`config.mk`:
```
export PLATFORM = ihp-sg13g2
export DESIGN_NAME = dmac_multi
export DESIGN_NICKNAME = d
export VERILOG_FILES = /design/src/rtl/dmac_pkg.sv /design/src/rtl/dmac_arbiter.sv /design/src/rtl/dmac_multi.sv
export SDC_FILE = /design/constraint.sdc
export NUM_CORES = 1
export LEC_CHECK = 0
export ABC_CLOCK_PERIOD_IN_PS = 9300
export BUFFER_PORTS_ARGS = -buffer_cell sg13g2_buf_2
export CAP_MARGIN = 15
export CORE_ASPECT_RATIO = 0.6
export CORE_MARGIN = 17
export CORE_UTILIZATION = 30
export DETAILED_ROUTE_END_ITERATION = 10
export GPL_ROUTABILITY_DRIVEN = 0
export HOLD_SLACK_MARGIN = 0.12
export PLACE_DENSITY = 0.49
export SLEW_MARGIN = 30
export SYNTH_ARGS = -nofsm -noshare
export SYNTH_HDL_FRONTEND = slang
export SYNTH_SLANG_ARGS = --single-unit
```
`constraint.sdc`:
```
create_clock -name CLK -period 9.3 [get_ports CLK]
set_input_delay 0.93 -clock CLK [delete_from_list [all_inputs] [get_ports CLK]]
set_output_delay 0.93 -clock CLK [all_outputs]
set_load 0.02 [all_outputs]
```
`src/rtl/dmac_pkg.sv`:
```
// Shared types and constants for the multi-channel DMA controller.
package dmac_pkg;

  typedef enum logic [2:0] {
    StIdle,
    StReq,
    StRead,
    StWrite,
    StNext,
    StDone
  } dmac_state_e;

  localparam logic [1:0] RegAddr  = 2'b00;
  localparam logic [1:0] RegCount = 2'b01;
  localparam logic [1:0] RegMode  = 2'b11;

  localparam int unsigned ModeDir   = 0;
  localparam int unsigned ModeBurst = 1;
  localparam int unsigned ModeDec   = 2;
  localparam int unsigned ModeAuto  = 3;

endpackage

```
`src/rtl/dmac_arbiter.sv`:
```
// Channel arbiter: eligibility vector in, one-hot grant out.
// Define ROUND_ROBIN_EN for rotating priority; otherwise channel 0 always wins.
module dmac_arbiter #(
  parameter int unsigned NCH = 4
) (
  input  logic           clk_i,
  input  logic           rst_i,
  input  logic [NCH-1:0] req_i,
  input  logic           take_i,
  output logic [NCH-1:0] gnt_o
);

`ifdef ROUND_ROBIN_EN
  logic [NCH-1:0] last_q;
  logic [NCH-1:0] hi_mask;
  logic [NCH-1:0] req_hi;

  // Channels above the last-served one go first; wrap to the lowest set bit otherwise.
  always_comb begin
    hi_mask = ~((last_q << 1) - NCH'(1));
    req_hi  = req_i & hi_mask;
    gnt_o   = (req_hi != '0) ? (req_hi & (~req_hi + NCH'(1)))
                             : (req_i & (~req_i + NCH'(1)));
  end

  always_ff @(posedge clk_i or posedge rst_i) begin
    if (rst_i) begin
      last_q <= NCH'(1) << (NCH - 1);
    end else if (take_i) begin
      last_q <= gnt_o;
    end
  end
`else
  logic unused_arb;
  assign unused_arb = ^{clk_i, rst_i, take_i};
  assign gnt_o      = req_i & (~req_i + NCH'(1));
`endif

endmodule

```
`src/rtl/dmac_multi.sv`:
```
// Multi-channel DMA controller: per-channel address/count/mode, HLD/HLDA bus tenure,
// two-cycle IO<->memory transfers. ROUND_ROBIN_EN selects rotating arbitration.
module dmac_multi
  import dmac_pkg::*;
#(
  parameter int unsigned NCH = 4,
  parameter int unsigned AW  = 16,
  parameter int unsigned DW  = 8,
  parameter int unsigned CW  = 16
) (
  input  logic                   CLK,
  input  logic                   RST,
  input  logic                   HLDA,
  input  logic [NCH-1:0]         DREQ,
  input  logic                   RDY,
  input  logic                   REGW,
  input  logic [1:0]             REGSEL,
  input  logic [$clog2(NCH)-1:0] CHSEL,
  input  logic [AW-1:0]          Setup,
  input  logic [DW-1:0]          Data_in,
  output logic                   HLD,
  output logic [NCH-1:0]         DACK,
  output logic                   MEMR,
  output logic                   MEMW,
  output logic                   IOR,
  output logic                   IOW,
  output logic                   EOP,
  output logic [AW-1:0]          Addrbus,
  output logic [DW-1:0]          Data_out,
  output logic                   BUSY,
  output logic [$clog2(NCH)-1:0] ACTCH
);

  localparam int unsigned IW = $clog2(NCH);

  dmac_state_e   state_q, state_d;
  logic [AW-1:0] addr_q      [NCH];
  logic [AW-1:0] base_addr_q [NCH];
  logic [CW-1:0] cnt_q       [NCH];
  logic [CW-1:0] base_cnt_q  [NCH];
  logic [3:0]    mode_q      [NCH];
  logic [IW-1:0] act_q;
  logic [DW-1:0] data_q;

  logic [NCH-1:0] elig, gnt;
  logic [IW-1:0]  gnt_idx;
  logic [3:0]     act_mode;
  logic [AW-1:0]  act_addr;
  logic [CW-1:0]  act_cnt;
  logic           busy, take, xfer_done, last, reload, wr_ok;

  always_comb begin
    elig    = '0;
    gnt_idx = '0;
    for (int i = 0; i < NCH; i++) begin
      elig[i] = DREQ[i] && (cnt_q[i] != '0);
      if (gnt[i]) gnt_idx = IW'(i);
    end
  end

  dmac_arbiter #(
    .NCH (NCH)
  ) u_arbiter (
    .clk_i  (CLK),
    .rst_i  (RST),
    .req_i  (elig),
    .take_i (take),
    .gnt_o  (gnt)
  );

  assign act_mode  = mode_q[act_q];
  assign act_addr  = addr_q[act_q];
  assign act_cnt   = cnt_q[act_q];
  assign busy      = (state_q == StRead) || (state_q == StWrite) || (state_q == StNext);
  assign take      = (state_q == StIdle) && (elig != '0);
  assign xfer_done = (state_q == StWrite) && HLDA && RDY;
  assign last      = (act_cnt == '0);
  assign reload    = (state_q == StNext) && last && act_mode[ModeAuto];
  // The active channel is frozen for the whole tenure; others stay programmable.
  assign wr_ok     = REGW && (32'(CHSEL) < NCH) && !(busy && (CHSEL == act_q));

  always_ff @(posedge CLK or posedge RST) begin
    if (RST) begin
      state_q <= StIdle;
    end else begin
      state_q <= state_d;
    end
  end

  always_comb begin
    state_d = state_q;
    case (state_q)
      StIdle:  if (take) state_d = StReq;
      StReq:   if (HLDA) state_d = StRead;
      StRead:  if (!HLDA) state_d = StIdle; else if (RDY) state_d = StWrite;
      StWrite: if (!HLDA) state_d = StIdle; else if (RDY) state_d = StNext;
      StNext: begin
        if (last || !act_mode[ModeBurst] || !DREQ[act_q]) state_d = StDone;
        else state_d = StRead;
      end
      StDone:  state_d = StIdle;
      default: state_d = StIdle;
    endcase
  end

  always_comb begin
    HLD     = busy || (state_q == StReq);
    BUSY    = busy;
    ACTCH   = busy ? act_q : '0;
    DACK    = busy ? (NCH'(1) << act_q) : '0;
    IOR     = (state_q == StRead) && act_mode[ModeDir];
    MEMR    = (state_q == StRead) && !act_mode[ModeDir];
    MEMW    = (state_q == StWrite) && act_mode[ModeDir];
    IOW     = (state_q == StWrite) && !act_mode[ModeDir];
    EOP     = (state_q == StNext) && last;
    Addrbus = ((state_q == StRead) || (state_q == StWrite)) ? act_addr : '0;
  end

  assign Data_out = data_q;

  always_ff @(posedge CLK or posedge RST) begin
    if (RST) begin
      act_q  <= '0;
      data_q <= '0;
      for (int i = 0; i < NCH; i++) begin
        addr_q[i]      <= '0;
        base_addr_q[i] <= '0;
        cnt_q[i]       <= '0;
        base_cnt_q[i]  <= '0;
        mode_q[i]      <= '0;
      end
    end else begin
      if (take) act_q <= gnt_idx;
      if ((state_q == StRead) && HLDA && RDY) data_q <= Data_in;
      if (wr_ok) begin
        case (REGSEL)
          RegAddr: begin
            addr_q[CHSEL]      <= Setup;
            base_addr_q[CHSEL] <= Setup;
          end
          RegCount: begin
            cnt_q[CHSEL]      <= Setup[CW-1:0];
            base_cnt_q[CHSEL] <= Setup[CW-1:0];
          end
          RegMode: mode_q[CHSEL] <= Setup[3:0];
          default: ;
        endcase
      end
      if (xfer_done) begin
        addr_q[act_q] <= act_mode[ModeDec] ? act_addr - AW'(1) : act_addr + AW'(1);
        cnt_q[act_q]  <= act_cnt - CW'(1);
      end
      if (reload) begin
        addr_q[act_q] <= base_addr_q[act_q];
        cnt_q[act_q]  <= base_cnt_q[act_q];
      end
    end
  end

endmodule

```
Word-level counts from Yosys, hierarchy flattened

Cells that the tools add are included.

Register bits: 285
Input port bits: 37
Output and inout bits: 37
Logic and storage cells: 143

Add/subtract/negate cells: 4
$lt $le $gt $ge: 5
Eq/ne operators: 11
Shift-type cells: 1
Muxes and demuxes: 55
Bitwise operators: 4
Reduce and logical (&&, ||, !) cells: 40

Operators by type and width:

| kind                                                                         | number |
|---|---|
| 64-bit bitwise mux                                                           | 8 |
| 64-bit two-way mux                                                           | 8 |
| 16-bit two-way mux                                                           | 12 |
| 16-bit binary-select mux with 2-bit select                                   | 4 |
| 16-bit demux with 2-bit select                                               | 2 |
| 16-bit nonzero test                                                          | 4 |
| 16-bit by 1-bit subtractor with 16-bit output, second input constant         | 2 |
| 3-bit two-way mux                                                            | 7 |
| 1-bit logical AND                                                            | 19 |
| 16-bit by 1-bit adder with 16-bit output, second input constant              | 1 |
| 16-bit bitwise mux                                                           | 1 |
| 16-bit logical NOT                                                           | 1 |
| 4-bit two-way mux                                                            | 4 |
| 3-bit case mux with 5 select lines                                           | 1 |
| 4-bit binary-select mux with 2-bit select                                    | 1 |
| 4-bit demux with 2-bit select                                                | 1 |
| 3-bit by 2-bit equality test with 1-bit output, second input constant        | 2 |
| 3-bit greater-or-equal comparator, second input constant                     | 2 |
| 3-bit by 1-bit less-than comparator with 1-bit output, second input constant | 2 |
| 2-bit two-way mux                                                            | 3 |
| 3-bit inequality test, second input constant                                 | 2 |
| 2-bit NOT with 3-bit output                                                  | 2 |
| 2-bit AND reduction                                                          | 3 |
| 1-bit logical OR                                                             | 5 |
| 18 further kinds                                                             | 23 |

Logic depth before layout (Yosys ltp)

Gate-level depths: netlist (run 1).

Depth in word-level cells: 12
Depth in mapped cells: 14
Depth with buffers taken out: 9

Modules after synthesis

A second synthesis (run 1) with hierarchy kept.

Cell total of the unflattened synthesis: 1,548
Area total of the unflattened synthesis: 29,312.0 um^2

By module, submodules not included:

| module       | instances | cells an instance | area each (um^2) | seq. area each (um^2) |
|---|---|---|---|---|
| dmac_multi   | 1         | 1,542             | 29,254.0         | 13,961.8 |
| dmac_arbiter | 1         | 6                 | 58.1             | 0.0 |

Worst setup path before layout (run 1)

Ideal clock, no wire load.

Path kind: reg-to-output
Start: register act_q[0]
End: output DACK[0]
Arrival time: 1.347 ns
Slack: 7.023 ns
Stages on the path, launching flop included: 11
Cells stage by stage: dfrbpq_1 buf_8 buf_8 buf_8 buf_8 buf_2 nor2_1 buf_1 buf_2 buf_1 and2_1

Cells in the longest elaborated chain, start to end: 2

RTL lines:

| element                                     | line              | RTL |
|---|---|---|
| start: declaration                          | dmac_multi.sv:42  | `logic [IW-1:0] act_q;` |
| start signal: assignment                    | dmac_multi.sv:133 | `if (take) act_q <= gnt_idx;` |
| 1-bit by 2-bit << shifter with 4-bit output | dmac_multi.sv:110 | `DACK = busy ? (NCH'(1) << act_q) : '0;` |
| 4-bit two-way mux                           | dmac_multi.sv:110 |  |
| end: declaration                            | dmac_multi.sv:22  | `output logic [NCH-1:0] DACK,` |

Every way passes these cells.

Worst setup path after layout (run 1)

Start: register act_q[1]
End: output Addrbus[8]

Cells in the longest elaborated chain, start to end: 5

RTL lines:

| element                                               | line              | RTL |
|---|---|---|
| 2-bit NOT with 3-bit output (implied by the code)     | dmac_multi.sv:72  | `assign act_addr = addr_q[act_q];` |
| 16-bit binary-select mux with 2-bit select            | dmac_multi.sv:72  |  |
| 16-bit two-way mux (implied by the code) (2 in a row) | dmac_multi.sv:72  |  |
| 16-bit two-way mux                                    | dmac_multi.sv:116 | `Addrbus = ((state_q == StRead) \|\| (state_q == StWrite)) ? act_addr : '0;` |
| end: declaration                                      | dmac_multi.sv:28  | `output logic [AW-1:0] Addrbus,` |

Every way passes these cells. The select of a mux whose other input is x is not followed.

==> results of run 1 <==
## where the power goes
part	total (µW)	switching [µW]	internal [µW]
combinational	1370	807	564
sequential	2370	182	2190
clock	1180	406	774
total	4930	1390	3530
## cells in the mapped netlist, types with 5 or more instances
master | n | area [µm²]
xnor2_1 | 16 | 232
nor3_1 | 28 | 254
nand3_1 | 53 | 481
dfrbpq_1 | 285 | 14000
buf_2 | 73 | 662
nor3_2 | 6 | 98.0
nor4_1 | 33 | 359
a21o_1 | 61 | 775
or4_1 | 5 | 72.6
o21ai_1 | 137 | 1240
buf_8 | 11 | 259
nand2b_1 | 13 | 118
mux4_1 | 35 | 1330
nor2_1 | 105 | 762
a21oi_1 | 70 | 635
nand2_1 | 110 | 798
and2_1 | 99 | 898
mux2_1 | 111 | 2010
buf_1 | 75 | 544
xor2_1 | 13 | 189
or2_1 | 8 | 72.6
a22oi_1 | 56 | 608
nand4_1 | 11 | 120
nor2_2 | 6 | 65.3
a221oi_1 | 96 | 1390
nor2b_1 | 14 | 127
buf_4 | 23 | 334
and3_1 | 14 | 178
inv_1 | 76 | 414
## metrics by stage
| step | util | total power (µW) | instances | hold slack [ps] |
|---|---|---|---|---|
| after floorplan | - | 3340 | 1661 | 277 |
| after global placement | 0.307 | 3710 | 1749 | 284 |
| after detailed placement | 0.307 | 3720 | 1749 | 287 |
| after CTS | 0.331 | 4900 | 1799 | 293 |
| after global routing | 0.331 | 5100 | 1799 | 306 |
| final | 0.331 | 4930 | 1799 | 295 |
## worst max-delay path: cells and delay by family, from the launching register on
kind	cells	cell delay [ps]
buffers and inverters	7	1730
and+or+nand+nor	1	110
muxes	1	360
DFF	1	290
## layer usage
| metal | track usage | share of wire | vias to the layer above |
|---|---|---|---|
| Metal1 | - | - | 6461 |
| Metal2 | 0.160 | 0.39 | 6571 |
| Metal3 | 0.187 | 0.58 | 387 |
| Metal4 | 0.00193 | 0.026 | 22 |
| Metal5 | 0.00143 | 0.0056 | - |
## logic make-up after synthesis
family	share of synthesized area
buffers and inverters	0.0803
xor gates and xnor gates	0.0143
AOI/OAI and AO/OA	0.159
muxes	0.114
and+or+nand+nor	0.156
DFF	0.476
## cell type report
class,instances,area share
Sequential cell,285,0.440
Multi-Input combinational cell,1114,0.410
Inverter,77,0.0133
Clock buffer,50,0.0707
Timing Repair Buffer,273,0.0666
## worst min-delay path by stage
stage,endpoint,slack (ps),from
after floorplan,cnt_q[61]$_DFF_PP0_,280,base_cnt_q[61]$_DFFE_PP0P_
after global placement,cnt_q[15]$_DFF_PP0_,280,base_cnt_q[15]$_DFFE_PP0P_
after detailed placement,cnt_q[54]$_DFF_PP0_,290,base_cnt_q[54]$_DFFE_PP0P_
after CTS,cnt_q[15]$_DFF_PP0_,290,base_cnt_q[15]$_DFFE_PP0P_
after global routing,cnt_q[14]$_DFF_PP0_,310,base_cnt_q[14]$_DFFE_PP0P_
final,cnt_q[15]$_DFF_PP0_,290,base_cnt_q[15]$_DFFE_PP0P_
## registers in the layout, indices dropped and copies added, names as in the netlist
name,flops
cnt_q,64
base_cnt_q,64
state_q,3
Data_out,8
mode_q,16
addr_q,64
act_q,2
base_addr_q,64
==> results.py, run 1 <==
metrics = {
    "yosys": {
        "yosys_most_used_dff": "dfrbpq_1",
        "synth_area_mm2": 0.0293,
        "yosysWarnings": 1,
        "synth_cells": 1661,
        "avgSynthCellArea_um2": 17.7,
        "yosysSeqAreaShare": 0.476,
        "ys_ff_latch": 285,
        "synth.distinct_cells": 38,
        "synth_nets": 1698,
    },
    "die": {
        "die_h_um": 276,
        "design.core.area_mm2": 0.0960,
        "die_area_mm2": 0.121,
        "floorplan.die.width_um": 438,
        "ios": 74,
        "initial_utilization": 0.306,
        "rows": 63,
        "nWellTaps": 0,
    },
    "power_and_ir_drop": {
        "p_per_area_mw_per_mm2": 155,
        "leakage_uw": 4.19,
        "max-vdd-ir-drop_mv": 2.73,
    },
    "global_route": {
        "grt_pass1_wl_um": 119000,
        "grt_max_degree": 9,
        "gr-total-overflow": 0,
        "grtUsageTotal": 0.0885,
        "antenna_found_initial": 0,
        "grt_pass1_vias": 14100,
    },
    "clock_tree": {
        "cts.path.max_buffers": 3,
        "insertion_delay_ps": 280,
        "cts_resized": 0,
        "cts_setup_buffers": 0,
        "htreeDepth": 3,
        "cts_root_buf": "buf_16",
        "numCtsBuffers": 45,
        "cts.reportedPaths.clkPinSlew_ps": 30,
        "cts_hold_buf": 0,
        "cts_tree": "built",
        "clock-sinks": 285,
    },
    "cells_and_area": {
        "ff_latch_area_mm2": 0.0140,
        "final_cell_mix": "285 x dfrbpq_1, 200 x buf_1, 137 x o21ai_1, 111 x mux2_1, 110 x nand2_1",
        "drive_gt1_frac": 0.0800,
        "antenna_cells": 0,
        "mostFrequentLayoutCell": "dfrbpq_1",
        "area_growth_pct": 8.26,
        "multiInputGateArea_mm2": 0.0130,
        "final_nets": 1833,
        "postLayoutCellArea_mm2": 0.0318,
        "fillers": 6180,
    },
    "sta": {
        "worstMarginPinSlew_ps": 939,
        "finalCritPeriodShare": 0.399,
        "period_needed_ps": 3710,
        "fin_setup_tns_ps": 0,
        "fmax_mhz": 269,
        "hold_viol_final": 0,
        "slew_viol_final": 0,
        "slew_headroom": 0.626,
        "rsz0062_at_grt": "false",
        "drv_fanout": 0,
        "layout_setup_ws_ps": 5590,
        "setup_violations": 0,
        "fin_skew_ps": 9.45,
    },
    "critical_path": {
        "reg2reg_depth": 9,
        "crit_end": "Addrbus[8]",
        "rrSetupSlack_ps": 5740,
        "cp_common_cell": "buf_1",
        "required_ps": 8370,
        "cp_max_fo": 8,
        "cp-end-kind": "primary output",
        "startpoint": "act_q[1]$_DFFE_PP0P_",
        "slowest_delay_ps": 360,
        "critPathKind": "reg2out",
        "r2r-end": "cnt_q[27]$_DFF_PP0_",
        "cp-start-kind": "flop",
        "crit_chain": "buf_1 > buf_1 > buf_1 > buf_1 > buf_1 > mux4_1 > buf_1 > and2_1 > buf_2",
        "arrival_ps": 2780,
        "timing.rr.start": "act_q[1]$_DFFE_PP0P_",
        "crit_slowest_cell": "buf_1",
    },
    "drt": {
        "vias": 13400,
        "firstDrtPassIters": 5,
        "wl_metal3_um": 48500,
        "avgRoutedWirePerCell_um": 46.8,
        "metal4_length_um": 2210,
        "dr.first_iter.drc_count": 776,
        "viasPerCell": 7.47,
        "ant_nets": 0,
        "routed_wl_um": 84100,
        "wl_metal2_um": 33000,
        "drc": 0,
    },
    "placement": {
        "port_buffers": 73,
        "placed_cell_area_mm2": 0.0295,
        "dp_slack_ps": 5830,
        "dp_hpwl_um": 65700,
    },
    "flow_run": {
        "maxCapViolCount": 0,
    },
    "outcome": {
        "status": "finished, final reports clean",
    },
    "worst_hold_path": {
        "hold_depth": 2,
        "hold_class": "reg2reg",
    },
}
No activity file was read; power rests on OpenSTA's default activity.
==> run 2: changes to the inputs <==
- ABC_CLOCK_PERIOD_IN_PS: 9300 -> 3550
- clock period: 9.3 -> 3.55 ns (I/O delays scaled with it)
==> run 2 against run 1 <==
  * Design area up 0.51%
  * Cell count up 1.0%
  * Sequential share of layout area down 0.22 points
  * Die area unchanged
  * Critical endpoint is now addr_q[57]$_DFF_PP0_
  * Critical path depth up 1
  * Core utilization up 0.17 points
  * Sequential cell count unchanged
==> results.py, run 2 (same netlist as run 1, synthesis figures left out) <==
metrics = {
    "power_and_ir_drop": {
        "switching_power_uw": 3690,
        "p_int_uw": 9250,
        "p_per_area_mw_per_mm2": 405,
        "pwr-share-clk": 0.239,
        "p_seq_frac": 0.480,
        "leakage_uw": 4.19,
        "switching_share": 0.285,
        "combPwrFrac": 0.281,
        "max-vdd-ir-drop_mv": 4.03,
        "fin_total_pwr_uw": 12900,
    },
    "sta": {
        "fin_skew_ps": 8.13,
        "rsz0062_at_grt": "false",
        "setup_violations": 0,
        "hold-worst-slack_ps": 268,
        "fmax_mhz": 315,
        "hold_viol_final": 0,
        "fin_setup_tns_ps": 0,
        "worstMarginPinSlew_ps": 944,
        "slew_headroom": 0.623,
        "slew_viol_final": 0,
        "drv_fanout": 0,
        "period_needed_ps": 3180,
        "finalCritPeriodShare": 0.895,
    },
    "die": {
        "rows": 63,
        "design.core.area_mm2": 0.0960,
        "die_h_um": 276,
        "floorplan.die.width_um": 438,
        "nWellTaps": 0,
        "ios": 74,
        "initial_utilization": 0.306,
        "die_area_mm2": 0.121,
    },
    "drt": {
        "vias": 13500,
        "drc": 0,
        "firstDrtPassIters": 4,
        "avgRoutedWirePerCell_um": 47.2,
        "ant_nets": 0,
        "dr.first_iter.drc_count": 760,
        "routed_wl_um": 85700,
        "viasPerCell": 7.41,
        "metal4_length_um": 1410,
        "wl_metal3_um": 50800,
        "wl_metal2_um": 33200,
    },
    "critical_path": {
        "arrival_ps": 3310,
        "cp-start-kind": "flop",
        "cp-end-kind": "flop",
        "cp_max_fo": 8,
        "critPathKind": "reg2reg",
        "required_ps": 3680,
    },
    "cells_and_area": {
        "fillers": 6134,
        "postLayoutCellArea_mm2": 0.0319,
        "final_nets": 1851,
        "ff_latch_area_mm2": 0.0140,
        "mostFrequentLayoutCell": "dfrbpq_1",
        "final_util": 0.332,
        "multiInputGateArea_mm2": 0.0130,
        "antenna_cells": 0,
        "final_cell_mix": "285 x dfrbpq_1, 205 x buf_1, 137 x o21ai_1, 111 x mux2_1, 110 x nand2_1",
        "drive_gt1_frac": 0.0870,
        "area_growth_pct": 8.81,
    },
    "global_route": {
        "grt_pass1_vias": 14300,
        "grt_pass1_wl_um": 122000,
        "gr-total-overflow": 0,
        "antenna_found_initial": 0,
        "grt_max_degree": 9,
        "grtUsageTotal": 0.0900,
    },
    "placement": {
        "port_buffers": 73,
        "dp_hpwl_um": 67500,
        "placed_cell_area_mm2": 0.0297,
    },
    "clock_tree": {
        "clock-sinks": 285,
        "cts_hold_buf": 0,
        "cts_setup_buffers": 0,
        "htreeDepth": 3,
        "cts.path.max_buffers": 3,
        "cts_root_buf": "buf_16",
        "cts.reportedPaths.clkPinSlew_ps": 30,
        "numCtsBuffers": 45,
        "cts_resized": 0,
        "insertion_delay_ps": 280,
        "cts_tree": "built",
    },
    "flow_run": {
        "maxCapViolCount": 0,
    },
    "worst_hold_path": {
        "hold_class": "in2reg",
    },
    "outcome": {
        "status": "finished, final reports clean",
    },
}
## run 2: changes by cell type in the layout (fill, tap and decap cells not counted)
cell	change
buf_1	+5
buf_2	+12
buf_4	+1
inv_2	+1
inv_1	-1
## run 2: metrics by stage
| step | setup slack, ps | cells |
|---|---|---|
| finish | 372 | 1817 |
| global placement | 583 | 1767 |
| floorplan | 556 | 1661 |
| detailed placement | 483 | 1767 |
| global route | 243 | 1817 |
| CTS | 464 | 1817 |
## run 2: area by class of cell
class / instances / share of cell area
sequential: 285 / 0.437
multi-input combinational: 1114 / 0.408
timing repair buffer: 291 / 0.0712
clock buffer: 50 / 0.0704
inverter: 77 / 0.0132
## run 2: power by group through the flow
stage	clock network (µW)	logic, µW	registers [µW]
after global routing	3210	3890	6280
after detailed placement	0	3540	6220
final	3100	3630	6210
after global placement	0	3520	6220
after floorplan	0	2660	6060
after CTS	3100	3560	6190
## run 2: per-layer routing
layer	up-vias	track usage	share of wire
Metal3	299	0.195	0.59
Metal5	-	0.000786	0.0033
Metal2	6621	0.158	0.39
Metal4	24	0.000964	0.016
Metal1	6513	-	-
## run 2: final timing paths
| path | startpoint | endpoint | slack (ps) | cells past startpoint |
|---|---|---|---|---|
| hold / removal | Setup[10] | base_cnt_q[42]$_DFFE_PP0P_ | 270 | 3 |
| min in group asynchronous | RST | mode_q[4]$_DFFE_PP0P_ | 520 | 3 |
| setup reg to reg | act_q[1]$_DFFE_PP0P_ | addr_q[57]$_DFF_PP0_ | 370 | 10 |
| max in group asynchronous | RST | addr_q[26]$_DFF_PP0_ | 2130 | 6 |
| setup / recovery | act_q[1]$_DFFE_PP0P_ | addr_q[57]$_DFF_PP0_ | 370 | 10 |
| hold reg to reg | base_addr_q[52]$_DFFE_PP0P_ | addr_q[52]$_DFF_PP0_ | 290 | 2 |
## run 2: critical path: stages, from the launching register on
cell,delay [ps]
dfrbpq_1,390
buf_1,280
buf_1,320
buf_1,380
mux4_1,380
nand4_1,400
and3_1,210
o21ai_1,140
xnor2_1,300
nor2_1,90
nor3_1,140
==> run 3: changes to the inputs <==
- GPL_TIMING_DRIVEN: unset -> 0
==> run 3 against run 2 <==
  * Global-route usage is 2.3 points higher
  * Setup slack worse by 270 ps
  * Clock power hardly changed
  * Sequential cell count did not move
  * Design area grew 4.9%
  * Die area is the same
  * Core utilization up 1.6 points
  * Count of clock-buffer cells in the layout did not move
  * Critical path type unchanged
==> results.py, run 3 (same netlist as run 1, synthesis figures left out) <==
metrics = {
    "flow_run": {
        "maxCapViolCount": 0,
    },
    "sta": {
        "period_needed_ps": 3450,
        "fmax_mhz": 290,
        "setup_violations": 0,
        "worstMarginPinSlew_ps": 605,
        "fin_skew_ps": 6.32,
        "hold_viol_final": 0,
        "fin_setup_tns_ps": 0,
        "rsz0062_at_grt": "false",
        "drv_fanout": 0,
        "finalCritPeriodShare": 0.971,
        "slew_viol_final": 0,
        "slew_headroom": 0.759,
    },
    "power_and_ir_drop": {
        "switching_share": 0.298,
        "max-vdd-ir-drop_mv": 8.64,
        "p_int_uw": 9530,
        "pwr-share-clk": 0.230,
        "p_seq_frac": 0.456,
        "combPwrFrac": 0.315,
        "leakage_uw": 4.10,
        "switching_power_uw": 4040,
        "p_per_area_mw_per_mm2": 405,
    },
    "critical_path": {
        "crit_slowest_cell": "buf_2",
        "critPathKind": "reg2reg",
        "slowest_delay_ps": 270,
        "arrival_ps": 3560,
        "startpoint": "act_q[1]$_DFFE_PP0P_",
        "timing.rr.start": "act_q[1]$_DFFE_PP0P_",
        "cp_max_fo": 8,
        "required_ps": 3670,
        "cp_common_cell": "buf_2",
        "cp-end-kind": "flop",
        "cp-start-kind": "flop",
        "crit_chain": "buf_16 > buf_16 > buf_2 > buf_8 > buf_2 > buf_2 > buf_1 > nor2b_1 > buf_4 > buf_1 > buf_1 > buf_2 > buf_2 > buf_2 > nor2_1 > a221oi_1",
    },
    "drt": {
        "firstDrtPassIters": 5,
        "vias": 14700,
        "avgRoutedWirePerCell_um": 55.7,
        "ant_nets": 0,
        "routed_wl_um": 108000,
        "drc": 0,
        "viasPerCell": 7.55,
        "dr.first_iter.drc_count": 1060,
    },
    "cells_and_area": {
        "fillers": 6152,
        "postLayoutCellArea_mm2": 0.0335,
        "antenna_cells": 0,
        "area_growth_pct": 14.1,
        "final_cell_mix": "285 x dfrbpq_1, 229 x buf_1, 146 x buf_2, 137 x o21ai_1, 111 x mux2_1",
        "mostFrequentLayoutCell": "dfrbpq_1",
        "final_nets": 1979,
        "final_util": 0.349,
        "drive_gt1_frac": 0.135,
    },
    "clock_tree": {
        "cts_tree": "built",
        "cts.path.max_buffers": 3,
        "cts_setup_buffers": 0,
        "insertion_delay_ps": 280,
        "cts.reportedPaths.clkPinSlew_ps": 30,
        "htreeDepth": 3,
        "clock-sinks": 285,
        "cts_root_buf": "buf_16",
        "numCtsBuffers": 45,
    },
    "die": {
        "initial_utilization": 0.306,
        "floorplan.die.width_um": 438,
        "nWellTaps": 0,
        "ios": 74,
        "die_area_mm2": 0.121,
        "die_h_um": 276,
        "rows": 63,
        "design.core.area_mm2": 0.0960,
    },
    "worst_hold_path": {
        "hold_start": "Data_in[1]",
        "hold_class": "in2reg",
    },
    "global_route": {
        "grtUsageTotal": 0.113,
        "grt_pass1_wl_um": 145000,
        "grt_max_degree": 9,
        "grt_pass1_vias": 15000,
        "antenna_found_initial": 0,
        "gr-total-overflow": 0,
    },
    "placement": {
        "port_buffers": 60,
        "placed_cell_area_mm2": 0.0311,
        "dp_hpwl_um": 87500,
    },
    "outcome": {
        "status": "finished, final reports clean",
    },
}
[run 3: changes by cell type in the layout (fill, tap and decap cells not counted), sizes merged]
cell / previous run / this run
buf: 341 / 469
[run 3: worst paths after layout]
path                                              end  slack, ps  depth (start not counted)
setup / recovery                 addr_q[21]$_DFF_PP0_        100                         16
hold / removal                Data_out[1]$_DFFE_PP0P_        270                          2
setup reg to reg                 addr_q[21]$_DFF_PP0_        100                         16
hold reg to reg                   cnt_q[15]$_DFF_PP0_        290                          2
max in group asynchronous  base_cnt_q[39]$_DFFE_PP0P_       1740                          8
min in group asynchronous  base_addr_q[0]$_DFFE_PP0P_        640                          4
[run 3: timing repair]
item,in CTS,in global routing
setup endpoints to repair,229,39
resized for setup,22,7
hold buffers,0,0
gates cloned,0,0
[run 3: cell type report]
class	count	area [µm²]	area share
Inverter	77	423	0.0126
Sequential cell	285	14000	0.417
Multi-Input combinational cell	1114	13000	0.389
Buffer	185	1940	0.0579
Clock buffer	50	2250	0.0671
Timing Repair Buffer	234	1890	0.0564
[run 3: power by group through the flow]
stage          clock network [µW]  logic (µW)  registers (µW)
2_1_floorplan                   0        2660            6060
3_3_place_gp                    0        3840            6230
3_5_place_dp                    0        4120            6190
4_1_cts                      3090        4160            6160
5_1_grt                      3210        4500            6240
6_report                     3120        4270            6180
[run 3: worst max-delay path: cells and delay by family (launching register included)]
kind / cells / cell delay (ps)
AOI/OAI and AO/OA: 1 / 120
and+or+nand+nor: 2 / 300
buffers and inverters: 13 / 2640
DFF: 1 / 210
[run 3: routing by layer]
metal,track usage,wire length [µm]
Metal2,0.192,39000
Metal3,0.241,62500
Metal4,0.00575,4350
Metal5,0.00767,2450
[run 3: metrics by stage]
| stage | hold slack, ps | setup WS (ps) | power, µW | instances |
|---|---|---|---|---|
| CTS | 218 | 8.55 | 13400 | 1945 |
| detailed placement | 288 | -1150 | 10300 | 1895 |
| global route | 227 | 0.463 | 13900 | 1945 |
| floorplan | 277 | 556 | 8710 | 1661 |
| finish | 274 | 102 | 13600 | 1945 |
| global placement | 284 | -996 | 10100 | 1721 |
